**config.mk**
```make
export PLATFORM = asap7
export DESIGN_NAME = multicycle_controller
export DESIGN_NICKNAME = d
export VERILOG_FILES = /design/src/rtl/multicycle_controller_pkg.sv /design/src/rtl/mc_ctrl_outputs.sv /design/src/rtl/multicycle_controller.sv
export SDC_FILE = /design/constraint.sdc
export NUM_CORES = 1
export LEC_CHECK = 0
export ABC_AREA = 1
export CAP_MARGIN = 10
export CORE_ASPECT_RATIO = 0.75
export CORE_MARGIN = 1.5
export CORE_UTILIZATION = 45
export CORNER = TC
export DETAILED_ROUTE_END_ITERATION = 7
export DONT_BUFFER_PORTS = 1
export GPL_ROUTABILITY_DRIVEN = 0
export SLEW_MARGIN = 20
export SYNTH_ARGS = -nofsm -noshare
export SYNTH_HDL_FRONTEND = slang
export SYNTH_HIERARCHICAL = 1
export SYNTH_MINIMUM_KEEP_SIZE = 0
export SYNTH_SLANG_ARGS = --single-unit
```
**constraint.sdc**
```tcl
# times in ps, capacitances in fF
create_clock -name clk -period 495 [get_ports clk]
set_input_delay 99 -clock clk [delete_from_list [all_inputs] [get_ports clk]]
set_output_delay 99 -clock clk [all_outputs]
set_load 2 [all_outputs]
```
**src/rtl/multicycle_controller_pkg.sv**
```systemverilog
// Shared definitions for the multicycle MIPS control path: opcodes, ALU-op classes,
// datapath select encodings, FSM state encoding and the packed control word.
// The alu_op encodings are common with the ALU controller and must stay in step with it.
package multicycle_controller_pkg;

  // IR[31:26] opcodes
  localparam logic [5:0] OP_RTYPE = 6'b000000;
  localparam logic [5:0] OP_LW    = 6'b100011;
  localparam logic [5:0] OP_SW    = 6'b101011;
  localparam logic [5:0] OP_ADDI  = 6'b001000;
  localparam logic [5:0] OP_BEQ   = 6'b000100;
  localparam logic [5:0] OP_J     = 6'b000010;
  localparam logic [5:0] OP_BNE   = 6'b000101;

  // alu_op classes
  localparam logic [1:0] ALU_MTYPE = 2'b00;  // add
  localparam logic [1:0] ALU_BTYPE = 2'b01;  // sub
  localparam logic [1:0] ALU_RTYPE = 2'b10;  // decode func field
  localparam logic [1:0] ALU_JTYPE = 2'b11;  // ALU unused

  // alu_src_b selects
  localparam logic [1:0] SRCB_B       = 2'b00;
  localparam logic [1:0] SRCB_FOUR    = 2'b01;
  localparam logic [1:0] SRCB_IMM     = 2'b10;
  localparam logic [1:0] SRCB_IMM_SH2 = 2'b11;

  // pc_src selects
  localparam logic [1:0] PCSRC_ALU    = 2'b00;
  localparam logic [1:0] PCSRC_ALUOUT = 2'b01;
  localparam logic [1:0] PCSRC_JUMP   = 2'b10;

  typedef enum logic [3:0] {
    S_IDLE      = 4'd0,
    S_FETCH     = 4'd1,
    S_DECODE    = 4'd2,
    S_MEM_ADDR  = 4'd3,
    S_MEM_READ  = 4'd4,
    S_MEM_WB    = 4'd5,
    S_MEM_WRITE = 4'd6,
    S_R_EXEC    = 4'd7,
    S_R_WB      = 4'd8,
    S_I_EXEC    = 4'd9,
    S_I_WB      = 4'd10,
    S_BRANCH    = 4'd11,
    S_JUMP      = 4'd12,
    S_TRAP      = 4'd13
  } state_t;

  typedef struct packed {
    logic       pc_en;
    logic [1:0] pc_src;
    logic       i_or_d;
    logic       mem_read;
    logic       mem_write;
    logic       ir_write;
    logic       reg_write;
    logic       reg_dst;
    logic       mem_to_reg;
    logic       alu_src_a;
    logic [1:0] alu_src_b;
    logic [1:0] alu_op;
    logic       illegal_op;
  } ctrl_t;

endpackage

```
**src/rtl/mc_ctrl_outputs.sv**
```systemverilog
// Control-word decoder: FSM state plus mem_ready/zero -> datapath controls.
// Latency: purely combinational. Backpressure: mem_ready gates ir_write/pc_en in FETCH only.
// Ports: state, mem_ready, zero, branch_ne (invert branch condition) in; ctrl word out.
import multicycle_controller_pkg::*;

module mc_ctrl_outputs (
  input  state_t state,
  input  logic   mem_ready,
  input  logic   zero,
  input  logic   branch_ne,
  output ctrl_t  ctrl
);

  always_comb begin
    ctrl = '0;
    case (state)
      S_FETCH: begin
        ctrl.mem_read  = 1'b1;
        ctrl.i_or_d    = 1'b0;
        ctrl.alu_src_a = 1'b0;
        ctrl.alu_src_b = SRCB_FOUR;
        ctrl.alu_op    = ALU_MTYPE;
        ctrl.pc_src    = PCSRC_ALU;
        // IR load and PC+4 commit together on the cycle the fetch completes
        ctrl.ir_write  = mem_ready;
        ctrl.pc_en     = mem_ready;
      end
      S_DECODE: begin
        // speculative branch target into ALUOut
        ctrl.alu_src_a = 1'b0;
        ctrl.alu_src_b = SRCB_IMM_SH2;
        ctrl.alu_op    = ALU_MTYPE;
      end
      S_MEM_ADDR: begin
        ctrl.alu_src_a = 1'b1;
        ctrl.alu_src_b = SRCB_IMM;
        ctrl.alu_op    = ALU_MTYPE;
      end
      S_MEM_READ: begin
        ctrl.mem_read = 1'b1;
        ctrl.i_or_d   = 1'b1;
      end
      S_MEM_WB: begin
        ctrl.reg_write  = 1'b1;
        ctrl.reg_dst    = 1'b0;
        ctrl.mem_to_reg = 1'b1;
      end
      S_MEM_WRITE: begin
        ctrl.mem_write = 1'b1;
        ctrl.i_or_d    = 1'b1;
      end
      S_R_EXEC: begin
        ctrl.alu_src_a = 1'b1;
        ctrl.alu_src_b = SRCB_B;
        ctrl.alu_op    = ALU_RTYPE;
      end
      S_R_WB: begin
        ctrl.reg_write = 1'b1;
        ctrl.reg_dst   = 1'b1;
      end
      S_I_EXEC: begin
        ctrl.alu_src_a = 1'b1;
        ctrl.alu_src_b = SRCB_IMM;
        ctrl.alu_op    = ALU_MTYPE;
      end
      S_I_WB: begin
        ctrl.reg_write = 1'b1;
        ctrl.reg_dst   = 1'b0;
      end
      S_BRANCH: begin
        ctrl.alu_src_a = 1'b1;
        ctrl.alu_src_b = SRCB_B;
        ctrl.alu_op    = ALU_BTYPE;
        ctrl.pc_src    = PCSRC_ALUOUT;
        // beq takes on zero, bne on not-zero
        ctrl.pc_en     = zero ^ branch_ne;
      end
      S_JUMP: begin
        ctrl.pc_src = PCSRC_JUMP;
        ctrl.alu_op = ALU_JTYPE;
        ctrl.pc_en  = 1'b1;
      end
      S_TRAP: begin
        ctrl.illegal_op = 1'b1;
      end
      default: ctrl = '0;  // IDLE and unused encodings
    endcase
  end

endmodule

```
**src/rtl/multicycle_controller.sv**
```systemverilog
// Main control FSM for the multicycle MIPS datapath (fetch/decode/exec/mem/wb).
// Latency: Moore outputs from the state register; ir_write/FETCH pc_en gated by mem_ready, BRANCH pc_en by zero.
// Backpressure: FETCH, MEM_READ and MEM_WRITE hold their request until mem_ready; other states ignore it.
// Ports: clk, rst_n (async active-low), opcode, zero, mem_ready in; datapath controls and sticky illegal_op out.
// Build option: define MC_CTRL_BNE_EN to execute bne (opcode 000101); otherwise it traps.
import multicycle_controller_pkg::*;

module multicycle_controller (
  input  logic       clk,
  input  logic       rst_n,
  input  logic [5:0] opcode,
  input  logic       zero,
  input  logic       mem_ready,
  output logic       pc_en,
  output logic [1:0] pc_src,
  output logic       i_or_d,
  output logic       mem_read,
  output logic       mem_write,
  output logic       ir_write,
  output logic       reg_write,
  output logic       reg_dst,
  output logic       mem_to_reg,
  output logic       alu_src_a,
  output logic [1:0] alu_src_b,
  output logic [1:0] alu_op,
  output logic       illegal_op
);

  state_t state;
  state_t state_nxt;
  ctrl_t  ctrl;
  logic   branch_ne;

  // opcode is stable through BRANCH, so the branch sense is decoded live
`ifdef MC_CTRL_BNE_EN
  assign branch_ne = (opcode == OP_BNE);
`else
  assign branch_ne = 1'b0;
`endif

  always_ff @(posedge clk or negedge rst_n) begin
    if (!rst_n) state <= S_IDLE;
    else        state <= state_nxt;
  end

  always_comb begin
    state_nxt = state;
    case (state)
      S_IDLE:   state_nxt = S_FETCH;
      S_FETCH:  if (mem_ready) state_nxt = S_DECODE;
      S_DECODE: begin
        case (opcode)
          OP_RTYPE:     state_nxt = S_R_EXEC;
          OP_LW, OP_SW: state_nxt = S_MEM_ADDR;
          OP_ADDI:      state_nxt = S_I_EXEC;
          OP_BEQ:       state_nxt = S_BRANCH;
`ifdef MC_CTRL_BNE_EN
          OP_BNE:       state_nxt = S_BRANCH;
`endif
          OP_J:         state_nxt = S_JUMP;
          default:      state_nxt = S_TRAP;
        endcase
      end
      // only lw and sw reach MEM_ADDR
      S_MEM_ADDR:  state_nxt = (opcode == OP_LW) ? S_MEM_READ : S_MEM_WRITE;
      S_MEM_READ:  if (mem_ready) state_nxt = S_MEM_WB;
      S_MEM_WB:    state_nxt = S_FETCH;
      S_MEM_WRITE: if (mem_ready) state_nxt = S_FETCH;
      S_R_EXEC:    state_nxt = S_R_WB;
      S_R_WB:      state_nxt = S_FETCH;
      S_I_EXEC:    state_nxt = S_I_WB;
      S_I_WB:      state_nxt = S_FETCH;
      S_BRANCH:    state_nxt = S_FETCH;
      S_JUMP:      state_nxt = S_FETCH;
      S_TRAP:      state_nxt = S_TRAP;  // only reset leaves the trap
      default:     state_nxt = S_IDLE;
    endcase
  end

  mc_ctrl_outputs u_outputs (
    .state     (state),
    .mem_ready (mem_ready),
    .zero      (zero),
    .branch_ne (branch_ne),
    .ctrl      (ctrl)
  );

  assign pc_en      = ctrl.pc_en;
  assign pc_src     = ctrl.pc_src;
  assign i_or_d     = ctrl.i_or_d;
  assign mem_read   = ctrl.mem_read;
  assign mem_write  = ctrl.mem_write;
  assign ir_write   = ctrl.ir_write;
  assign reg_write  = ctrl.reg_write;
  assign reg_dst    = ctrl.reg_dst;
  assign mem_to_reg = ctrl.mem_to_reg;
  assign alu_src_a  = ctrl.alu_src_a;
  assign alu_src_b  = ctrl.alu_src_b;
  assign alu_op     = ctrl.alu_op;
  assign illegal_op = ctrl.illegal_op;

endmodule

```
==> summary.md, run 1 <==
| Metric | Value |
|---|---|
| CTS hold repair buffers | `0` |
| P&R area growth vs syn | `11.23%` |
| WP buf/inv | `2` |
| Min Tclk post-route | `around 380 ps` |
| Seq cells post-synth | `4` |
| Vias in the first global route | `between 700 and 800` |
| M3 usage | `6.516%` |
| Slew @ Worst Pin | `97.05 ps` |
| Setup ws final | `between 100 and 150 ps` |
| Vias per cell | `between 5 and 6` |
| Synth warn | `33` |
| Final hold slack | `40.78 ps` |
| Area of placed instances | `~12 µm²` |
| Pwr dens | `12290 mW/mm²` |
| Slowest cell on the critical path | `DFFASRHQNx1` |
| Register area share after synthesis | `roughly 14%` |
| Top cell by count, worst path | `NOR2x1` |
| Starting Density | `between 40% and 50%` |
| Die area | `~63 µm²` |
| Antenna viol nets, final | `0` |
| Reg2reg end | `state[0]` |
| Placement Rows | `15` |
| Port Buf Inserts | `0` |
| Share of cells above drive strength 1 | `between 30% and 40%` |
| First-pass GRT wire length | `351 µm` |
| GRT Overall Usage | `between 4 and 5%` |
| Compound-Gate Fraction of Synth Area | `between 20% and 30%` |
| Grt M4 use | `approximately 2.1%` |
| Mapped Cells | `98` |
| Leakage Power | `slightly below 9 nW` |
| Starting DRC count in detailed routing | `29` |
| Comb pwr share | `approximately three quarters` |
| CTS Sinks | `4` |
| Adder-cell share of the synthesized area | `0%` |
| Yosys cell types | `26` |
| Clock root cell | `BUFx2` |
| H-tree depth | `1` |
| Most frequent cells in the layout | `14 x NOR2x1, 13 x NAND2x1, 7 x INVx1, 7 x AOI21x1, 6 x AND3x1` |
| Die height | `just over 7 µm` |
| Pre-antenna DRT Iters | `2` |
| Ant. Diodes | `0` |
| Crit Path Max Fanout | `6` |
| Slew Limit Fails | `0` |
| Pre-CTS WS | `approximately 150 ps` |
| # Post-CTS Setup Buffers | `0` |
| Tot Pwr | `0.1491 mW` |
| Largest net degree at the start of global routing | `11` |
| Fraction of registers with async set/reset | `100.0%` |
| Detailed placement HPWL | `roughly 190 µm` |
| Total negative slack | `0 ps` |
| Clock buffer count from CTS | `3` |
| CTS max path bufs | `2` |
| Max VDD drop | `~4.3 mV` |
| P_sw | `0.08901 mW` |
| Clock Skew | `between 1 and 1.5 ps` |
| WP data arrival | `~280 ps` |
| Remaining global-route overflow | `0` |
| Num ports | `26` |
| Critical path cell sequence | `INVx1 -> NOR2x1 -> INVx2 -> NOR2x1 -> AOI21x1 -> NAND2x2` |
| Hold crit path type | `input port to asynchronous set/reset pin` |
| Power share of the clock group | `about 6.5%` |
| Worst EP required | `396 ps` |
| CP Launch Type | `register` |
| Worst Setup End Kind | `output port` |
| XOR/XNOR Fraction of Synth Area | `between 2 and 3%` |
| DP Cell Count | `about 130` |
| Non-filler cells, final | `about 130` |
| Skew-Pair Late Insertion Delay | `34 ps` |
| Reg-to-Reg Start | `state[2]` |
| Power Internal | `0.06012 mW` |
| Max reg flops | `4` |
| Core area | `22.96 µm²` |
| WL/cell | `approximately 1.6 µm` |
| Fin. Hold Viols | `0` |
| M2 GRT Util | `about 10%` |
| Max capacitance violation total | `0` |
| DRT Wirelength | `around 210 µm` |
| Family with the most delay on the worst path | `flip-flops` |
| Post_cts resized | `0` |
| Via count | `~800` |
| Simple-gate portion of the synthesized area | `49.47%` |
| Most flops, register | `state` |
| Final setup fails | `0` |
| Stages on worst setup path | `6` |
| Syn Area/Cell | `approximately 0.11 µm²` |
| WS Path Type | `register to output port` |
| Peak Freq | `roughly 2600 MHz` |
| DRC Markers | `0` |
| Clk slew on worst S/H paths | `9 ps` |
| Setup slack, reg-to-reg | `246 ps` |
| Die X-Extent | `roughly 8.7 µm` |
| Main combinational cell family by area after synthesis | `simple AND/OR/NAND/NOR gates` |
| Fin util | `52.83%` |
| Final period util | `77.26%` |
| Most Used Layer, Global Route | `M2` |
| Ys flop type | `DFFASRHQNx1` |
| RSZ-0062 raised after global routing | `no` |
| Outcome | `completed` |
| Reg power frac | `approximately 17%` |
| Max incr delay on CP | `roughly 85 ps` |
| Top Registers | `state: 4 flops` |
| Worst r2r path cells | `5` |
| Layout Nets | `116` |
| Commonest non-fill, non-tap cell in the layout | `NOR2x1` |
| Slew HR | `between 60% and 70%` |
| Syn Std Cell Area | `between 10 and 15 µm²` |
| CTS tree | `built` |
| Sw frac | `59.69%` |
| Design area | `between 10 and 15 µm²` |
## layout make-up
| type | count | area [µm²] |
|---|---|---|
| fill | 136 | 10.83 |
| tie | 5 | 0.2187 |
| clock buffer | 3 | 0.2187 |
| tap | 30 | 0.8748 |
| multi-input combinational | 75 | 8.252 |
| inverter | 17 | 1.050 |
| sequential | 4 | 1.516 |
## cells in the mapped netlist (3+ instances only)
cell type | n | area, µm²
NOR2x1 | 14 | 1.225
NAND2x1 | 13 | 1.137
AOI21x1 | 7 | 0.8165
INVx1 | 7 | 0.3062
AND3x1 | 6 | 0.5249
NAND2x2 | 5 | 0.7290
OAI21x1 | 5 | 0.5832
AND2x2 | 4 | 0.3499
DFFASRHQNx1 | 4 | 1.516
INVx2 | 4 | 0.2333
NOR2x2 | 4 | 0.5832
AO21x2 | 3 | 0.3062
AO22x1 | 3 | 0.3937
INVx3 | 3 | 0.2187
## worst max-delay path by stage
| stage | startpoint | end | slack, ps |
|---|---|---|---|
| 5_1_grt | state[3] | pc_en | 96 |
| 3_5_place_dp | state[3] | pc_en | 150 |
| 4_1_cts | state[3] | pc_en | 112 |
| 2_1_floorplan | state[3] | pc_en | 167 |
| 3_3_place_gp | state[3] | pc_en | 158 |
| 6_report | state[3] | pc_en | 113 |
## routing by layer
metal	wire [µm]	up-vias
M5	20	0
M7	0	-
M6	0	0
M4	17	21
M3	81	43
M1	-	317
M2	96	417
## power groups by stage
stage | combinational [mW] | sequential [mW] | clock [mW]
6_report | 0.114 | 0.0253 | 0.00965
5_1_grt | 0.121 | 0.0256 | 0.0107
4_1_cts | 0.115 | 0.0252 | 0.00982
3_5_place_dp | 0.115 | 0.0254 | 0
3_3_place_gp | 0.115 | 0.0254 | 0
2_1_floorplan | 0.105 | 0.0245 | 0
## worst register-to-register path, stage delays in order, from the launching register on
cell and delay, ps:
DFFASRHQNx1 80, INVx3 36, NAND3x2 28, AOI21x1 35
AND2x2 33, AOI21x1 15
## cells by family (layout without fill, tap and decap cells)
family,after synthesis,after routing
and+or+nand+nor,51,51
AOI/OAI and AO/OA,22,22
buffers and inverters,17,20
DFF,4,4
other,2,5
xor gates and xnor gates,2,2
(Power assumes the default switching activity.)
==> inputs of run 2 (changes only) <==
==> constraint.sdc (replaced) <==
# times in ps, capacitances in fF
create_clock -name clk -period 345 [get_ports clk]
set_input_delay 69 -clock clk [delete_from_list [all_inputs] [get_ports clk]]
set_output_delay 69 -clock clk [all_outputs]
set_load 2 [all_outputs]
==> summary.md, run 2 (synthesis gave the netlist of run 1 again) <==
| Metric | Value |
|---|---|
| Pwr dens | `around 18000 mW/mm²` |
| Uppermost routed layer | `M5` |
| Vias per cell | `between 6 and 7` |
| Post_cts resized | `0` |
| Fin. Hold Viols | `0` |
| Family with the most delay on the worst path | `flip-flops` |
| WP buf/inv | `2` |
| Final period util | `93.71%` |
| Most frequent cells in the layout | `14 x NOR2x1, 13 x NAND2x1, 7 x INVx1, 7 x AOI21x1, 6 x AND3x1` |
| # Post-CTS Setup Buffers | `0` |
| Starting Density | `a little under half` |
| Slowest cell on the critical path | `DFFASRHQNx1` |
| WS Path Type | `register to output port` |
| First-pass GRT wire length | `~350 µm` |
| Slew HR | `71.77%` |
| DRC Markers | `0` |
| Placement Rows | `15` |
| Remaining global-route overflow | `0` |
| Layout Nets | `around 120` |
| RSZ-0062 raised after global routing | `no` |
| Slew @ Worst Pin | `90.34 ps` |
| Top cell by count, worst path | `NAND2x2` |
| Clock root cell | `BUFx2` |
| Worst EP required | `~280 ps` |
| GRT Overall Usage | `~4.4%` |
| Clock buffer count from CTS | `3` |
| Hold crit path type | `input port to asynchronous set/reset pin` |
| Multi-input logic area | `just over 8 µm²` |
| CP Launch Type | `register` |
| WL/cell | `around 1.6 µm` |
| Commonest non-fill, non-tap cell in the layout | `NOR2x1` |
| Detailed placement HPWL | `183.2 µm` |
| M3 wire len | `74 µm` |
| Skew-Pair Late Insertion Delay | `about 35 ps` |
| H-tree depth | `1` |
| Setup slack, reg-to-reg | `around 100 ps` |
| Total negative slack | `0 ps` |
| Share of cells above drive strength 1 | `between 30% and 40%` |
| Peak Freq | `a little over 3000 MHz` |
| P&R area growth vs syn | `12.03%` |
| Min Tclk post-route | `between 300 and 400 ps` |
| Clock Skew | `between 2 and 2.5 ps` |
| Vias in the first global route | `around 760` |
| Max incr delay on CP | `just over 80 ps` |
| Routed wl M4 | `29 µm` |
| Die X-Extent | `about 8.7 µm` |
| Ant. Diodes | `0` |
| Filler cells | `roughly 150` |
| Port Buf Inserts | `0` |
| Antenna viol nets, final | `0` |
| Clk slew on worst S/H paths | `~11 ps` |
| Core area | `~23 µm²` |
| Max reg flops | `4` |
| Slew Limit Fails | `0` |
| Most flops, register | `state` |
| Max VDD drop | `7.610 mV` |
| Via count | `between 800 and 900` |
| Top Registers | `state: 4 flops` |
| Max capacitance violation total | `0` |
| Leakage Power | `slightly above 9 nW` |
| Starting DRC count in detailed routing | `9` |
| Non-filler cells, final | `135` |
| Die area | `approximately 63 µm²` |
| Num ports | `26` |
| CTS tree | `built` |
| CTS Sinks | `4` |
| Worst Setup End Kind | `output port` |
| M2 wire length | `a little under 90 µm` |
| Crit Path Max Fanout | `8` |
| CTS max path bufs | `2` |
| DP Cell Count | `around 130` |
| Critical path cell sequence | `INVx2 -> INVx4 -> NAND2x2 -> NOR2x2 -> AOI21x1 -> NAND2x2` |
| Largest net degree at the start of global routing | `11` |
| Die height | `slightly above 7 µm` |
| Final setup fails | `0` |
| CTS hold repair buffers | `0` |
| Pre-antenna DRT Iters | `2` |
| DRT Wirelength | `around 210 µm` |
| WP data arrival | `about 250 ps` |
| Seq. cell area | `between 1.5 and 2 µm²` |
| Outcome | `completed` |
==> run 2: cell count changes in the layout (fill, tap and decap cells not counted) <==
| cell | previous run | this run |
|---|---|---|
| BUFx3 | 0 | 1 |
==> run 2: cell type report <==
type                    instances  share of cell area [%]
multi-input cells              75                   67.54
flip-flops and latches          4                   12.41
inverters                      17                   8.592
well taps                      30                   7.160
clock buffers                   3                   1.790
tie cells                       5                   1.790
repair buffers                  1                  0.7160
==> run 2: routing by layer <==
metal / global-route usage (%) / vias to the layer above
M5: 2.407 / 0
M7: 0 / -
M6: 0 / 0
M3: 6.311 / 67
M1: - / 319
M4: 3.181 / 20
M2: 9.888 / 406
==> run 2: path summary, 6_finish.rpt <==
check                               start       end  cells after the start
worst min-delay path                rst_n  state[0]                      0
worst min register to register   state[2]  state[0]                      2
max in group asynchronous           rst_n  state[1]                      0
min in group clk                mem_ready  state[2]                      2
worst max-delay path             state[0]     pc_en                      6
worst max register to register   state[2]  state[0]                      5
==> run 2: worst register-to-register path, stage delays in order (launching register included) <==
cell	delay [ps]
DFFASRHQNx1	79
INVx3	36
NAND3x2	27
AOI21x1	34
AND2x2	33
AOI21x1	13
==> run 2: metrics by stage <==
step	utilization, %	total power [mW]	hold WS (ps)	cell area, µm²	worst slack, ps
after CTS	53.21	0.2174	8.522	12.22	19.22
after global placement	52.25	0.2027	47.93	12.00	57.78
after detailed placement	52.25	0.2022	47.94	12.00	59.25
final	53.21	0.2151	9.167	12.22	21.69
after global routing	53.21	0.2262	6.299	12.22	9.578
after floorplan	-	0.1859	47.84	11.04	47.39
==> run 2: power by group <==
group / internal (mW) / total [mW] / switching (mW)
Combinational: 0.0563 / 0.167 / 0.111
Sequential: 0.0225 / 0.0335 / 0.0110
Clock: 0.00874 / 0.0145 / 0.00580
